## src/rtl/video_fmt_pkg.sv

```systemverilog
// video_fmt_pkg: pixel-format codes, register map and channel expand/pack helpers
// shared by the RGB format converter. Rev 1.0
`default_nettype none

package video_fmt_pkg;

  localparam logic [2:0] FMT_RGB565    = 3'd0;
  localparam logic [2:0] FMT_RGB888    = 3'd1;
  localparam logic [2:0] FMT_ARGB8888  = 3'd2;
  localparam logic [2:0] FMT_RGB101010 = 3'd3;
  localparam logic [2:0] FMT_ARGB10    = 3'd4;

  localparam logic [1:0] REG_STATUS      = 2'd0;
  localparam logic [1:0] REG_CONTROL     = 2'd1;
  localparam logic [1:0] REG_FRAME_COUNT = 2'd2;
  localparam logic [1:0] REG_LAST_PIXELS = 2'd3;

  typedef struct packed {
    logic [9:0] a;
    logic [9:0] r;
    logic [9:0] g;
    logic [9:0] b;
  } pix10_t;

  // MSB replication: the original bits become the top bits of the 10-bit value.
  function automatic logic [9:0] expand_to_10(input logic [9:0] v, input int unsigned w);
    logic [9:0] e;
    case (w)
      5:       e = {v[4:0], v[4:0]};
      6:       e = {v[5:0], v[5:2]};
      8:       e = {v[7:0], v[7:6]};
      default: e = v;
    endcase
    return e;
  endfunction

  function automatic pix10_t unpack_in(input logic [2:0] fmt, input logic [39:0] d,
                                       input logic [9:0] alpha);
    pix10_t p;
    p   = '0;
    p.a = alpha;
    case (fmt)
      FMT_RGB565: begin
        p.r = expand_to_10({5'd0, d[15:11]}, 5);
        p.g = expand_to_10({4'd0, d[10:5]}, 6);
        p.b = expand_to_10({5'd0, d[4:0]}, 5);
      end
      FMT_RGB888, FMT_ARGB8888: begin
        if (fmt == FMT_ARGB8888) p.a = expand_to_10({2'd0, d[31:24]}, 8);
        p.r = expand_to_10({2'd0, d[23:16]}, 8);
        p.g = expand_to_10({2'd0, d[15:8]}, 8);
        p.b = expand_to_10({2'd0, d[7:0]}, 8);
      end
      FMT_RGB101010: begin
        p.r = d[29:20];
        p.g = d[19:10];
        p.b = d[9:0];
      end
      default: begin
        p.a = d[39:30];
        p.r = d[29:20];
        p.g = d[19:10];
        p.b = d[9:0];
      end
    endcase
    return p;
  endfunction

  function automatic logic [39:0] pack_out(input logic [2:0] fmt, input pix10_t p);
    logic [39:0] d;
    case (fmt)
      FMT_RGB565:    d = {24'd0, p.r[9:5], p.g[9:4], p.b[9:5]};
      FMT_RGB888:    d = {16'd0, p.r[9:2], p.g[9:2], p.b[9:2]};
      FMT_ARGB8888:  d = {8'd0, p.a[9:2], p.r[9:2], p.g[9:2], p.b[9:2]};
      FMT_RGB101010: d = {10'd0, p.r, p.g, p.b};
      FMT_ARGB10:    d = {p.a, p.r, p.g, p.b};
      default:       d = '0;
    endcase
    return d;
  endfunction

endpackage

`default_nettype wire

```

## src/rtl/video_st_skid_buffer.sv

```systemverilog
// video_st_skid_buffer: two-entry Avalon-ST pipeline stage (output register plus
// one skid register) with a registered ready. Rev 1.0
`default_nettype none

module video_st_skid_buffer #(
  parameter int DW = 40,
  parameter int EW = 2
) (
  input  logic          clk,
  input  logic          reset_n,
  input  logic [DW-1:0] in_data,
  input  logic          in_sop,
  input  logic          in_eop,
  input  logic [EW-1:0] in_empty,
  input  logic          in_valid,
  output logic          in_ready,
  output logic [DW-1:0] out_data,
  output logic          out_sop,
  output logic          out_eop,
  output logic [EW-1:0] out_empty,
  output logic          out_valid,
  input  logic          out_ready
);

  localparam int PW = DW + EW + 2;

  logic [PW-1:0] in_pl;
  logic [PW-1:0] out_pl_q, out_pl_d;
  logic [PW-1:0] skid_pl_q, skid_pl_d;
  logic          out_valid_q, out_valid_d;
  logic          skid_valid_q, skid_valid_d;
  logic          in_ready_q, in_ready_d;
  logic          accept;

  assign in_pl  = {in_data, in_sop, in_eop, in_empty};
  assign accept = in_valid && in_ready_q;

  // in_ready_q mirrors an empty skid register, so a beat is only ever accepted
  // when there is a free slot for it.
  always_comb begin
    out_pl_d     = out_pl_q;
    out_valid_d  = out_valid_q;
    skid_pl_d    = skid_pl_q;
    skid_valid_d = skid_valid_q;
    if (!out_valid_q || out_ready) begin
      if (skid_valid_q) begin
        out_pl_d     = skid_pl_q;
        out_valid_d  = 1'b1;
        skid_valid_d = 1'b0;
      end else begin
        out_valid_d = accept;
        if (accept) out_pl_d = in_pl;
      end
    end else if (accept) begin
      skid_pl_d    = in_pl;
      skid_valid_d = 1'b1;
    end
    in_ready_d = ~skid_valid_d;
  end

  always_ff @(posedge clk) begin
    if (!reset_n) begin
      out_pl_q     <= '0;
      out_valid_q  <= 1'b0;
      skid_pl_q    <= '0;
      skid_valid_q <= 1'b0;
      in_ready_q   <= 1'b0;
    end else begin
      out_pl_q     <= out_pl_d;
      out_valid_q  <= out_valid_d;
      skid_pl_q    <= skid_pl_d;
      skid_valid_q <= skid_valid_d;
      in_ready_q   <= in_ready_d;
    end
  end

  assign in_ready = in_ready_q;
  assign {out_data, out_sop, out_eop, out_empty} = out_pl_q;
  assign out_valid = out_valid_q;

endmodule

`default_nettype wire

```

## src/rtl/video_rgb_format_converter.sv

```systemverilog
// video_rgb_format_converter: runtime-selectable RGB/ARGB pixel-format converter
// with Avalon-MM control/statistics and a skid-buffered Avalon-ST output. Rev 1.0
`default_nettype none

module video_rgb_format_converter
  import video_fmt_pkg::*;
#(
  parameter int         IDW             = 31,
  parameter int         ODW             = 39,
  parameter int         IEW             = 1,
  parameter int         OEW             = 1,
  parameter logic [2:0] DEFAULT_IN_FMT  = 3'd1,
  parameter logic [2:0] DEFAULT_OUT_FMT = 3'd3,
  parameter logic [9:0] ALPHA           = 10'h3FF
) (
  input  logic           clk,
  input  logic           reset_n,
  input  logic [IDW:0]   stream_in_data,
  input  logic           stream_in_startofpacket,
  input  logic           stream_in_endofpacket,
  input  logic [IEW:0]   stream_in_empty,
  input  logic           stream_in_valid,
  output logic           stream_in_ready,
  output logic [ODW:0]   stream_out_data,
  output logic           stream_out_startofpacket,
  output logic           stream_out_endofpacket,
  output logic [OEW:0]   stream_out_empty,
  output logic           stream_out_valid,
  input  logic           stream_out_ready,
  input  logic [1:0]     slave_address,
  input  logic           slave_read,
  input  logic           slave_write,
  input  logic [31:0]    slave_writedata,
  output logic [31:0]    slave_readdata
);

  typedef logic [ODW:0] odata_t;
  typedef logic [OEW:0] oempty_t;

  logic [2:0]  act_in_q, act_in_d, act_out_q, act_out_d;
  logic [2:0]  pend_in_q, pend_in_d, pend_out_q, pend_out_d;
  logic        pend_flag_q, pend_flag_d;
  logic        err_q, err_d;
  logic        in_pkt_q, in_pkt_d;
  logic [31:0] frame_cnt_q, frame_cnt_d;
  logic [31:0] pix_cnt_q, pix_cnt_d;
  logic [31:0] last_pix_q, last_pix_d;
  logic [31:0] readdata_q, readdata_d;

  logic        accept, sop_acc, counted;
  logic [2:0]  eff_in, eff_out;
  logic [39:0] in40, conv40;
  logic [31:0] beat_cnt;
  logic        ctrl_ok;
  logic        unused_wdata;

  assign accept  = stream_in_valid && stream_in_ready;
  assign sop_acc = accept && stream_in_startofpacket;
  assign counted = accept && (stream_in_startofpacket || in_pkt_q);

  // An accepted SOP beat is already converted with the pending formats.
  assign eff_in  = sop_acc ? pend_in_q  : act_in_q;
  assign eff_out = sop_acc ? pend_out_q : act_out_q;

  assign in40   = 40'(stream_in_data);
  assign conv40 = (eff_in == eff_out) ? in40
                                      : pack_out(eff_out, unpack_in(eff_in, in40, ALPHA));

  assign beat_cnt = stream_in_startofpacket ? 32'd1
                  : ((pix_cnt_q == 32'hFFFF_FFFF) ? pix_cnt_q : pix_cnt_q + 32'd1);

  assign ctrl_ok      = (slave_writedata[2:0] <= FMT_ARGB10) && (slave_writedata[6:4] <= FMT_ARGB10);
  assign unused_wdata = ^{slave_writedata[31:7], slave_writedata[3]};

  always_comb begin
    act_in_d    = act_in_q;
    act_out_d   = act_out_q;
    pend_in_d   = pend_in_q;
    pend_out_d  = pend_out_q;
    pend_flag_d = pend_flag_q;
    err_d       = err_q;
    in_pkt_d    = in_pkt_q;
    frame_cnt_d = frame_cnt_q;
    pix_cnt_d   = pix_cnt_q;
    last_pix_d  = last_pix_q;
    readdata_d  = readdata_q;

    if (sop_acc) begin
      act_in_d    = pend_in_q;
      act_out_d   = pend_out_q;
      pend_flag_d = 1'b0;
      in_pkt_d    = 1'b1;
    end

    if (counted) begin
      pix_cnt_d = beat_cnt;
      if (stream_in_endofpacket) begin
        in_pkt_d    = 1'b0;
        last_pix_d  = beat_cnt;
        frame_cnt_d = frame_cnt_q + 32'd1;
      end
    end

    // Bus writes come last so a same-cycle CONTROL write stays pending and a
    // FRAME_COUNT clear wins over an increment.
    if (slave_write) begin
      case (slave_address)
        REG_STATUS: err_d = 1'b0;
        REG_CONTROL: begin
          if (ctrl_ok) begin
            pend_in_d   = slave_writedata[2:0];
            pend_out_d  = slave_writedata[6:4];
            pend_flag_d = 1'b1;
          end else begin
            err_d = 1'b1;
          end
        end
        REG_FRAME_COUNT: frame_cnt_d = '0;
        default: ;
      endcase
    end

    if (slave_read) begin
      case (slave_address)
        REG_STATUS:      readdata_d = {err_q, 22'd0, pend_flag_q, 1'b0, act_out_q, 1'b0, act_in_q};
        REG_CONTROL:     readdata_d = {25'd0, pend_out_q, 1'b0, pend_in_q};
        REG_FRAME_COUNT: readdata_d = frame_cnt_q;
        default:         readdata_d = last_pix_q;
      endcase
    end
  end

  always_ff @(posedge clk) begin
    if (!reset_n) begin
      act_in_q    <= DEFAULT_IN_FMT;
      act_out_q   <= DEFAULT_OUT_FMT;
      pend_in_q   <= DEFAULT_IN_FMT;
      pend_out_q  <= DEFAULT_OUT_FMT;
      pend_flag_q <= 1'b0;
      err_q       <= 1'b0;
      in_pkt_q    <= 1'b0;
      frame_cnt_q <= '0;
      pix_cnt_q   <= '0;
      last_pix_q  <= '0;
      readdata_q  <= '0;
    end else begin
      act_in_q    <= act_in_d;
      act_out_q   <= act_out_d;
      pend_in_q   <= pend_in_d;
      pend_out_q  <= pend_out_d;
      pend_flag_q <= pend_flag_d;
      err_q       <= err_d;
      in_pkt_q    <= in_pkt_d;
      frame_cnt_q <= frame_cnt_d;
      pix_cnt_q   <= pix_cnt_d;
      last_pix_q  <= last_pix_d;
      readdata_q  <= readdata_d;
    end
  end

  assign slave_readdata = readdata_q;

  video_st_skid_buffer #(
    .DW (ODW + 1),
    .EW (OEW + 1)
  ) u_skid (
    .clk       (clk),
    .reset_n   (reset_n),
    .in_data   (odata_t'(conv40)),
    .in_sop    (stream_in_startofpacket),
    .in_eop    (stream_in_endofpacket),
    .in_empty  (oempty_t'(stream_in_empty)),
    .in_valid  (stream_in_valid),
    .in_ready  (stream_in_ready),
    .out_data  (stream_out_data),
    .out_sop   (stream_out_startofpacket),
    .out_eop   (stream_out_endofpacket),
    .out_empty (stream_out_empty),
    .out_valid (stream_out_valid),
    .out_ready (stream_out_ready)
  );

endmodule

`default_nettype wire
```

## config.mk

```make
export PLATFORM = ihp-sg13g2
export DESIGN_NAME = video_rgb_format_converter
export DESIGN_NICKNAME = d
export VERILOG_FILES = /design/src/rtl/video_fmt_pkg.sv /design/src/rtl/video_st_skid_buffer.sv /design/src/rtl/video_rgb_format_converter.sv
export SDC_FILE = /design/constraint.sdc
export NUM_CORES = 1
export LEC_CHECK = 0
export ABC_AREA = 1
export BUFFER_PORTS_ARGS = -buffer_cell sg13g2_buf_2
export CAP_MARGIN = 20
export CORE_MARGIN = 30
export CORE_UTILIZATION = 45
export DETAILED_ROUTE_END_ITERATION = 10
export PLACE_DENSITY = 0.63
export SLEW_MARGIN = 40
export SYNTH_ARGS = -nofsm -noshare
export SYNTH_HDL_FRONTEND = slang
export SYNTH_SLANG_ARGS = --single-unit
```

## constraint.sdc

```tcl
create_clock -name clk -period 3.1 [get_ports clk]
set_input_delay 0.62 -clock clk [delete_from_list [all_inputs] [get_ports clk]]
set_output_delay 0.62 -clock clk [all_outputs]
set_load 0.02 [all_outputs]
```

==> results of run 1 <==
## worst max-delay path, cell delays in order (launching register included)
cell,delay [ns]
dfrbpq_1,0.23
nand3_1,0.20
nor3_2,0.15
nand4_1,0.17
nor3_2,0.17
nand4_1,0.17
nor3_2,0.11
nand4_1,0.10
buf_1,0.14
nor3_2,0.18
nand2_2,0.09
nor2_2,0.08
nand3b_1,0.15
buf_4,0.14
buf_2,0.14
nand2_2,0.05
nand3_1,0.09
a21oi_1,0.09
## Yosys cell counts, types with 4 or more instances
library cell / instances
dfrbpq_1: 234
xnor2_1: 19
nor2_1: 106
nand2_1: 188
nand2_2: 21
inv_1: 145
nand2b_1: 14
and2_1: 6
nand4_1: 9
a21o_1: 22
o21ai_1: 228
a22oi_1: 53
a221oi_1: 18
buf_1: 99
buf_2: 6
nor2b_1: 8
nor4_1: 4
nor3_1: 33
a21oi_1: 262
nor3_2: 4
nand3_1: 48
## cell families after synthesis
kind of cell	Yosys count	synth area share [%]
DFF	234	50.5
buffers and inverters	253	7.35
and+or+nand+nor	451	16.2
AOI/OAI and AO/OA	583	24.5
xor gates and xnor gates	21	1.34
other	1	0.0320
## cell type report
class,count,share of cell area [%]
Tie cell,234,6.14
Inverter,145,2.85
Multi-Input combinational cell,1055,34.5
Timing Repair Buffer,301,8.83
Sequential cell,234,41.5
Clock buffer,42,6.18
## cells in the final DEF, fill, tap and decap left out, drive strengths merged
cell and count:
buf 343, a21oi 262, nand3 48, tiehi 234
xor2 2, nor3 37, nand2b 14, and3 2
or2 1, nand4 9, nand2 209, and2 6
a21o 22, nor2 108, o21ai 228, a22oi 53
a221oi 18, or3 2, nor2b 9, inv 145
xnor2 19, nor4 4, nand3b 2, dfrbpq 234
## flip-flops by register name (all words and copies together), names as in the netlist, 3 cells and up
| name | flops |
|---|---|
| pix_cnt_q | 32 |
| act_out_q | 3 |
| frame_cnt_q | 32 |
| u_skid.skid_pl_q | 44 |
| last_pix_q | 32 |
| pend_in_q | 3 |
| slave_readdata | 32 |
| u_skid.out_pl_q | 44 |
| pend_out_q | 3 |
| act_in_q | 3 |
## stage by stage
step | instances | cell area [sq um]
floorplan | 1776 | 24400
global placement | 1969 | 25900
finish | 2011 | 27600
global route | 2011 | 27600
detailed placement | 1969 | 25900
CTS | 2011 | 27600
## per-layer routing
layer / global-route usage [%] / up-vias / wire, microns
Metal1: - / 6153 / -
Metal3: 11.7 / 333 / 20400
Metal2: 21.1 / 5195 / 28000
Metal4: 0.0318 / 10 / 1670
Metal5: 0 / - / 46
## where the power goes
part / internal (mW) / total (mW) / switching, mW
Combinational: 0.179 / 0.576 / 0.397
Clock: 1.76 / 2.67 / 0.907
Sequential: 4.20 / 4.23 / 0.0333
Total: 6.14 / 7.48 / 1.34
## how the worst max path moves through the flow
stage	slack (ns)	end	from
after floorplan	0.49	frame_cnt_q[31]$_SDFF_PN0_	stream_in_startofpacket
after global placement	0.28	frame_cnt_q[31]$_SDFF_PN0_	stream_in_valid
after detailed placement	0.23	frame_cnt_q[31]$_SDFF_PN0_	stream_in_startofpacket
after CTS	0.47	pix_cnt_q[17]$_SDFFE_PN0P_	pix_cnt_q[0]$_SDFFE_PN0P_
after global routing	0.19	frame_cnt_q[31]$_SDFF_PN0_	stream_in_valid
final	0.51	pix_cnt_q[17]$_SDFFE_PN0P_	pix_cnt_q[0]$_SDFFE_PN0P_
==> impl_metrics.yaml, run 1 <==
status:
  outcome: "complete, no violations"
logic_synthesis:
  ys_types: 31
  synth.largest_area_cell: "dfrbpq_1"
  synth_area_per_cell_sq_um: 14.7
  syn_inst: 1543
  ys_seq_area_share_pct: 50.5
  yosysTopAreaCellShare_pct: 50.5
  syn_area_sq_um: 22700
  yosys-top-cells-area: "dfrbpq_1 51%, a21oi_1 10%, o21ai_1 9.1%, nand2_1 6.0%, inv_1 3.5%"
  ys_seq_elements: 234
  ys_warn_count: 1
  synthFlopType: "dfrbpq_1"
sta:
  period_share_pct: 83.6
  timing.final.ws_setup_ns: 0.510
  hold_violations: 0
  skew_ns: 0.00819
  setup_viol: 0
  rsz0062_at_grt: "false"
  fin_crit_ns: 2.59
  fmax_ghz: 0.386
  tightestPinTransition_ns: 0.486
  final.setup.tns_ns: 0
  relSlewSlack_pct: 80.6
  drv_slew: 0
  holdWs_ns: 0.283
  drv_fanout: 0
clock_network:
  ctsHoldBuffers: 0
  cts_resized: 0
  cts_setup_buffers: 0
  clock_latency_ns: 0.29
  clock_sinks: 234
  clock_path_buffers: 3
  htree_levels: 3
  root_buffer: "buf_8"
  cts_buffers: 39
  cts_tree: "built"
  clk_pin_slew_ns: 0.03
min_path:
  holdPathEnd: "u_skid.out_pl_q[0]$_SDFFE_PN0P_"
  hold_start: "u_skid.out_pl_q[0]$_SDFFE_PN0P_"
  holdPathStages: 2
  hp-class: "reg -> reg"
routing:
  vias_per_cell: 5.81
  via_count: 11691
  wl_per_cell_microns: 24.9
  wl_microns: 50100
  drt_first_pass_iters: 5
  ant_nets: 0
  drt_iter0_drc: 624
  drc: 0
finish:
  seq_area_sq_um: 11500
  layout-drive-gt1-share_pct: 10.3
  utilization_pct: 55.3
  n_antenna_cell: 0
  nets: 2086
  area_growth_pct: 21.9
  multi_input_area_sq_um: 9550
  nFillCells: 2890
worst_setup_path:
  r2r_end: "pix_cnt_q[17]$_SDFFE_PN0P_"
  arrival_ns: 2.75
  required_ns: 3.26
  rr_startpoint: "pix_cnt_q[0]$_SDFFE_PN0P_"
  path_class: "reg -> reg"
  ff2ff_setup_slack_ns: 0.51
  reg2reg_depth: 17
  worstSetupEndpointType: "flip-flop"
  start_kind: "flip-flop"
  cp_max_fo: 8
power_and_ir_drop:
  pwr_density_cell_nw_per_um2: 270
  peakVddDrop_uv: 13400
  power.leakage_nw: 1510
  power_mw: 7.48
placed_design:
  portBuffers: 127
  dpl_worst_slack_ns: 0.233
  dp_hpwl_microns: 40300
  place_congestion: 0.549
grt:
  grt_max_degree: 9
  overflow: 0
  grt_pass1_wl_microns: 76700
  grt.total_usage_pct: 7.98
  first_global_vias: 11492
  antenna_found_initial: 0
floorplan:
  start_util_pct: 45.4
  nWellTaps: 0
  dieArea_sq_um: 80900
  core_sq_um: 50000
  pin_count: 154
  dieWidth_microns: 285
  fp.dieH_microns: 285
  rows: 59
flow_run:
  cap_violations: 0
(Power assumes the default switching activity.)
==> run 2: changes to the inputs <==
--- a/config.mk
+++ b/config.mk
@@ -11,7 +11,7 @@
 export CORE_MARGIN = 30
 export CORE_UTILIZATION = 45
 export DETAILED_ROUTE_END_ITERATION = 10
-export PLACE_DENSITY = 0.63
+export PLACE_DENSITY = 0.66
 export SLEW_MARGIN = 40
 export SYNTH_ARGS = -nofsm -noshare
 export SYNTH_HDL_FRONTEND = slang
==> constraint.sdc (replaced) <==
create_clock -name clk -period 2.25 [get_ports clk]
set_input_delay 0.45 -clock clk [delete_from_list [all_inputs] [get_ports clk]]
set_output_delay 0.45 -clock clk [all_outputs]
set_load 0.02 [all_outputs]
==> impl_metrics.yaml, run 2 (synthesis gave the netlist of run 1 again) <==
status:
  outcome: "complete, no violations"
clock_network:
  ctsHoldBuffers: 0
  cts_buffers: 39
  root_buffer: "buf_8"
  htree_levels: 3
  cts_tree: "built"
  clock_path_buffers: 3
  clk_pin_slew_ns: 0.02
  clock_latency_ns: 0.30
  clock_sinks: 234
worst_setup_path:
  worstSetupEndpointType: "flip-flop"
  path_delay_family: "simple AND/OR/NAND/NOR gates"
  ff2ff_setup_slack_ns: 0.02
  cp_common_cell: "nor3_2"
  crit_end: "pix_cnt_q[19]$_SDFFE_PN0P_"
  cpPeakStageDelay_ns: 0.19
  r2r_end: "pix_cnt_q[19]$_SDFFE_PN0P_"
  path_class: "reg -> reg"
  cp_num_buf_inv: 3
  required_ns: 2.40
  crit_cells: 17
  reg2reg_depth: 17
  crit_start: "pix_cnt_q[1]$_SDFFE_PN0P_"
  path_cells: "nand3_1 -> nor3_2 -> nand4_1 -> nor3_2 -> nand4_1 -> nor3_2 -> nand4_1 -> buf_2 -> nor3_2 -> nand2_2 -> nor2_2 -> nand3b_1 -> buf_8 -> buf_4 -> nand2_2 -> nand3_1 -> a21oi_1"
  arrival_ns: 2.39
  cp_max_fo: 7
  slowest_stage: "dfrbpq_2"
  rr_startpoint: "pix_cnt_q[1]$_SDFFE_PN0P_"
  start_kind: "flip-flop"
floorplan:
  pin_count: 154
  rows: 59
  dieWidth_microns: 285
  start_util_pct: 45.4
  nWellTaps: 0
  dieArea_sq_um: 80900
  core_sq_um: 50000
  fp.dieH_microns: 285
power_and_ir_drop:
  seqPwrFrac_pct: 56.2
  peakVddDrop_uv: 8930
  internal-power_mw: 8.51
  p_sw_share_pct: 18.0
  pwr_density_cell_nw_per_um2: 360
  p_comb_share_pct: 8.4
  power.leakage_nw: 1460
  pwr-share-clk_pct: 35.4
  power_switching_mw: 1.87
sta:
  drv_slew: 0
  skew_ns: 0.0108
  tightestPinTransition_ns: 0.340
  relSlewSlack_pct: 86.4
  rsz0062_at_grt: "true"
  setup_viol: 0
  hold_violations: 0
  fmax_ghz: 0.448
  fin_crit_ns: 2.23
  timing.final.ws_setup_ns: 0.0160
  period_share_pct: 99.3
  drv_fanout: 0
finish:
  layout-drive-gt1-share_pct: 13.5
  nets: 2188
  area_growth_pct: 27.2
  finalInstanceArea_sq_um: 28800
  layout_common_cells: "249 x a21oi_1, 238 x buf_1, 234 x tiehi"
  n_antenna_cell: 0
  mostFrequentLayoutCell: "a21oi_1"
  top_regs: "u_skid.out_pl_q: 44 flops, u_skid.skid_pl_q: 44 flops"
  nFillCells: 2840
placed_design:
  portBuffers: 127
  dpl_worst_slack_ns: -0.228
  place_congestion: 0.551
  placed_area_sq_um: 26800
  dp_hpwl_microns: 40800
grt:
  grt_pass1_wl_microns: 78700
  grt.total_usage_pct: 8.11
  first_global_vias: 12092
  grt_max_degree: 9
  overflow: 0
  antenna_found_initial: 0
routing:
  drc: 0
  wl_per_cell_microns: 24.1
  via_count: 12174
  drt_iter0_drc: 659
  ant_nets: 0
  wl_microns: 50900
  drt_first_pass_iters: 5
  vias_per_cell: 5.76
min_path:
  holdPathStages: 2
  hp-class: "reg -> reg"
flow_run:
  cap_violations: 0
[run 2: cell types whose count changed in the layout (fill, tap and decap cells not counted), moves of 9 or more]
cell	previous run	this run
buf_8	9	18
nand2_1	188	167
a21oi_1	262	249
nand2_2	21	42
buf_1	163	238
a21oi_2	0	13
buf_2	137	149
[run 2: worst min-delay path by stage]
stage | from | end | slack (ns)
6_report | u_skid.out_pl_q[1]$_SDFFE_PN0P_ | u_skid.out_pl_q[1]$_SDFFE_PN0P_ | 0.28
3_5_place_dp | u_skid.out_pl_q[1]$_SDFFE_PN0P_ | u_skid.out_pl_q[1]$_SDFFE_PN0P_ | 0.28
2_1_floorplan | frame_cnt_q[31]$_SDFF_PN0_ | frame_cnt_q[31]$_SDFF_PN0_ | 0.26
4_1_cts | stream_in_endofpacket | in_pkt_q$_SDFF_PN0_ | 0.28
3_3_place_gp | u_skid.out_pl_q[3]$_SDFFE_PN0P_ | u_skid.out_pl_q[3]$_SDFFE_PN0P_ | 0.28
5_1_grt | stream_in_endofpacket | in_pkt_q$_SDFF_PN0_ | 0.26
[run 2: worst min-delay path, stage by stage (launching register included)]
cell and delay (ns):
dfrbpq_1 0.17, inv_1 0.03, a21oi_1 0.05
[run 2: layout make-up]
cell class                 instances  area [sq um]  area share, %
timing repair buffer             403          3420           11.9
multi-input combinational       1055          9750           33.8
sequential                       234         11500           39.8
tie                              234          1700           5.89
inverter                         145           793           2.75
clock buffer                      42          1710           5.92
[run 2: metrics by stage]
stage,power (mW),std cells,util (%),setup TNS [ns],hold slack [ns]
after floorplan,6.36,1776,-,-5.12,0.263
after global placement,6.72,2059,53.6,-1.63,0.277
after detailed placement,6.74,2059,53.6,-3.04,0.280
after CTS,10.4,2101,57.0,0,0.276
after global routing,10.7,2113,57.7,-7.72,0.264
final,10.4,2113,57.7,0,0.282
[run 2: power by group through the flow]
stage                     registers, mW  logic, mW  clock network [mW]
final                              5.83      0.877                3.67
after global routing               5.84      0.981                3.87
after CTS                          5.83      0.860                3.73
after detailed placement           5.88      0.856                   0
after global placement             5.88      0.846                   0
after floorplan                    5.92      0.448                   0
[run 2: timing repair]
| action | 4_1_cts | 5_1_grt |
|---|---|---|
| setup endpoints to repair | 0 | 83 |
| gates resized for setup | 0 | 49 |
| setup buffers | 0 | 12 |
[run 2: per-layer routing]
| layer | vias to the layer above | GRT usage, % | wire [microns] |
|---|---|---|---|
| Metal2 | 5453 | 20.6 | 27200 |
| Metal3 | 342 | 12.5 | 21500 |
| Metal4 | 6 | 0.106 | 2190 |
| Metal1 | 6373 | - | - |
| Metal5 | - | 0 | 26 |
==> run 3: changes to the inputs <==
--- a/config.mk
+++ b/config.mk
@@ -8,10 +8,9 @@
 export ABC_AREA = 1
 export BUFFER_PORTS_ARGS = -buffer_cell sg13g2_buf_2
 export CAP_MARGIN = 20
-export CORE_MARGIN = 30
 export CORE_UTILIZATION = 45
 export DETAILED_ROUTE_END_ITERATION = 10
-export PLACE_DENSITY = 0.66
+export PLACE_DENSITY = 0.69
 export SLEW_MARGIN = 40
 export SYNTH_ARGS = -nofsm -noshare
 export SYNTH_HDL_FRONTEND = slang
==> impl_metrics.yaml, run 3 (synthesis gave the netlist of run 1 again) <==
status:
  outcome: "finished, violations left"
  violations: "negative setup slack"
finish:
  nFillCells: 2798
  area_growth_pct: 28.0
  layout-drive-gt1-share_pct: 14.2
  seq_area_sq_um: 11500
  mostFrequentLayoutCell: "buf_1"
  nets: 2201
  n_antenna_cell: 0
  layout_common_cells: "248 x buf_1, 245 x a21oi_1, 234 x tiehi"
  multi_input_area_sq_um: 9800
  top_regs: "u_skid.out_pl_q: 44 flops, u_skid.skid_pl_q: 44 flops"
sta:
  timing.final.ws_setup_ns: -0.0200
  drv_slew: 0
  relSlewSlack_pct: 85.1
  drv_fanout: 0
  final.setup.tns_ns: -0.0969
  fmax_ghz: 0.441
  fin_crit_ns: 2.27
  period_share_pct: 101
  tightestPinTransition_ns: 0.374
  hold_violations: 0
  holdWs_ns: 0.287
  rsz0062_at_grt: "true"
  setup_viol: 11
  skew_ns: 0.0114
routing:
  wl_metal2_microns: 27600
  via_count: 12233
  vias_per_cell: 5.75
  drc: 0
  ant_nets: 0
  highest_layer: "Metal5"
  drt_iter0_drc: 797
  wl_microns: 49800
  wl_per_cell_microns: 23.4
  wl_metal4_microns: 1820
  drt_first_pass_iters: 7
  dr_wl_metal3_microns: 20400
floorplan:
  start_util_pct: 45.4
  dieArea_sq_um: 67300
  core_sq_um: 50000
  nWellTaps: 0
  fp.dieH_microns: 260
  dieWidth_microns: 260
  pin_count: 154
  rows: 59
clock_network:
  clock_path_buffers: 3
  cts_tree: "built"
  root_buffer: "buf_8"
  htree_levels: 3
  clock_sinks: 234
  clock_latency_ns: 0.30
  cts_buffers: 39
  clk_pin_slew_ns: 0.03
worst_setup_path:
  start_kind: "flip-flop"
  required_ns: 2.41
  cp_max_fo: 8
  path_class: "reg -> reg"
  worstSetupEndpointType: "flip-flop"
  arrival_ns: 2.43
grt:
  overflow: 0
  grt_pass1_wl_microns: 77600
  grt_max_degree: 9
  antenna_found_initial: 0
  first_global_vias: 12018
  grt.total_usage_pct: 9.47
min_path:
  hp-class: "reg -> reg"
power_and_ir_drop:
  pwr_density_cell_nw_per_um2: 358
  power_mw: 10.4
  peakVddDrop_uv: 16200
  power.leakage_nw: 1450
placed_design:
  place_congestion: 0.553
  portBuffers: 127
  dp_hpwl_microns: 39200
flow_run:
  cap_violations: 0
-- run 3: worst paths after layout --
path | startpoint | end | slack, ns | depth (start not counted)
hold / removal | u_skid.skid_pl_q[2]$_SDFFE_PN0P_ | u_skid.skid_pl_q[2]$_SDFFE_PN0P_ | 0.29 | 2
setup / recovery | pix_cnt_q[2]$_SDFFE_PN0P_ | pix_cnt_q[12]$_SDFFE_PN0P_ | -0.02 | 18
setup reg to reg | pix_cnt_q[2]$_SDFFE_PN0P_ | pix_cnt_q[12]$_SDFFE_PN0P_ | -0.02 | 18
hold reg to reg | u_skid.skid_pl_q[2]$_SDFFE_PN0P_ | u_skid.skid_pl_q[2]$_SDFFE_PN0P_ | 0.29 | 2
-- run 3: through the flow --
| step | std cells | area, sq um | setup slack (ns) | util, % |
|---|---|---|---|---|
| 6_report | 2126 | 29000 | -0.0200 | 58.1 |
| 5_1_grt | 2126 | 29000 | -0.224 | 58.1 |
| 4_1_cts | 2115 | 28600 | 0.00745 | 57.3 |
| 3_5_place_dp | 2072 | 26900 | -0.171 | 53.8 |
| 3_3_place_gp | 2072 | 26900 | -0.160 | 53.8 |
| 2_1_floorplan | 1776 | 24400 | -0.119 | - |
-- run 3: routing by layer --
| metal | up-vias | track usage [%] |
|---|---|---|
| Metal1 | 6402 | - |
| Metal2 | 5502 | 24.9 |
| Metal3 | 325 | 14.0 |
| Metal4 | 4 | 0.134 |
| Metal5 | - | 0 |
-- run 3: area by class of cell --
cell class	count	area share, %
Tie cell	234	5.85
Timing Repair Buffer	416	12.3
Multi-Input combinational cell	1055	33.7
Inverter	145	2.74
Clock buffer	42	5.89
Sequential cell	234	39.5
-- run 3: critical path: stages (launching register included) --
cell	delay [ns]
dfrbpq_1	0.18
nand3_1	0.12
nor3_2	0.17
nand4_1	0.19
nor3_2	0.11
nand4_1	0.15
nor3_2	0.13
nand4_1	0.13
buf_4	0.12
nor3_2	0.10
nand2_2	0.08
nor2_2	0.07
nand3b_1	0.09
buf_4	0.11
buf_8	0.10
buf_16	0.08
nand2_2	0.04
nand3_1	0.08
a21oi_1	0.08
-- run 3: repair_timing --
item / CTS / global route
setup buffers: 1 / 12
hold buffers: 0 / 0
gates resized for setup: 0 / 64
endpoints found under the setup margin: 36 / 90
pin swaps: 0 / 16
-- run 3: report_power, final --
part	switching, mW	internal, mW
sequential	0.0472	5.79
clock	1.24	2.42
combinational	0.573	0.310
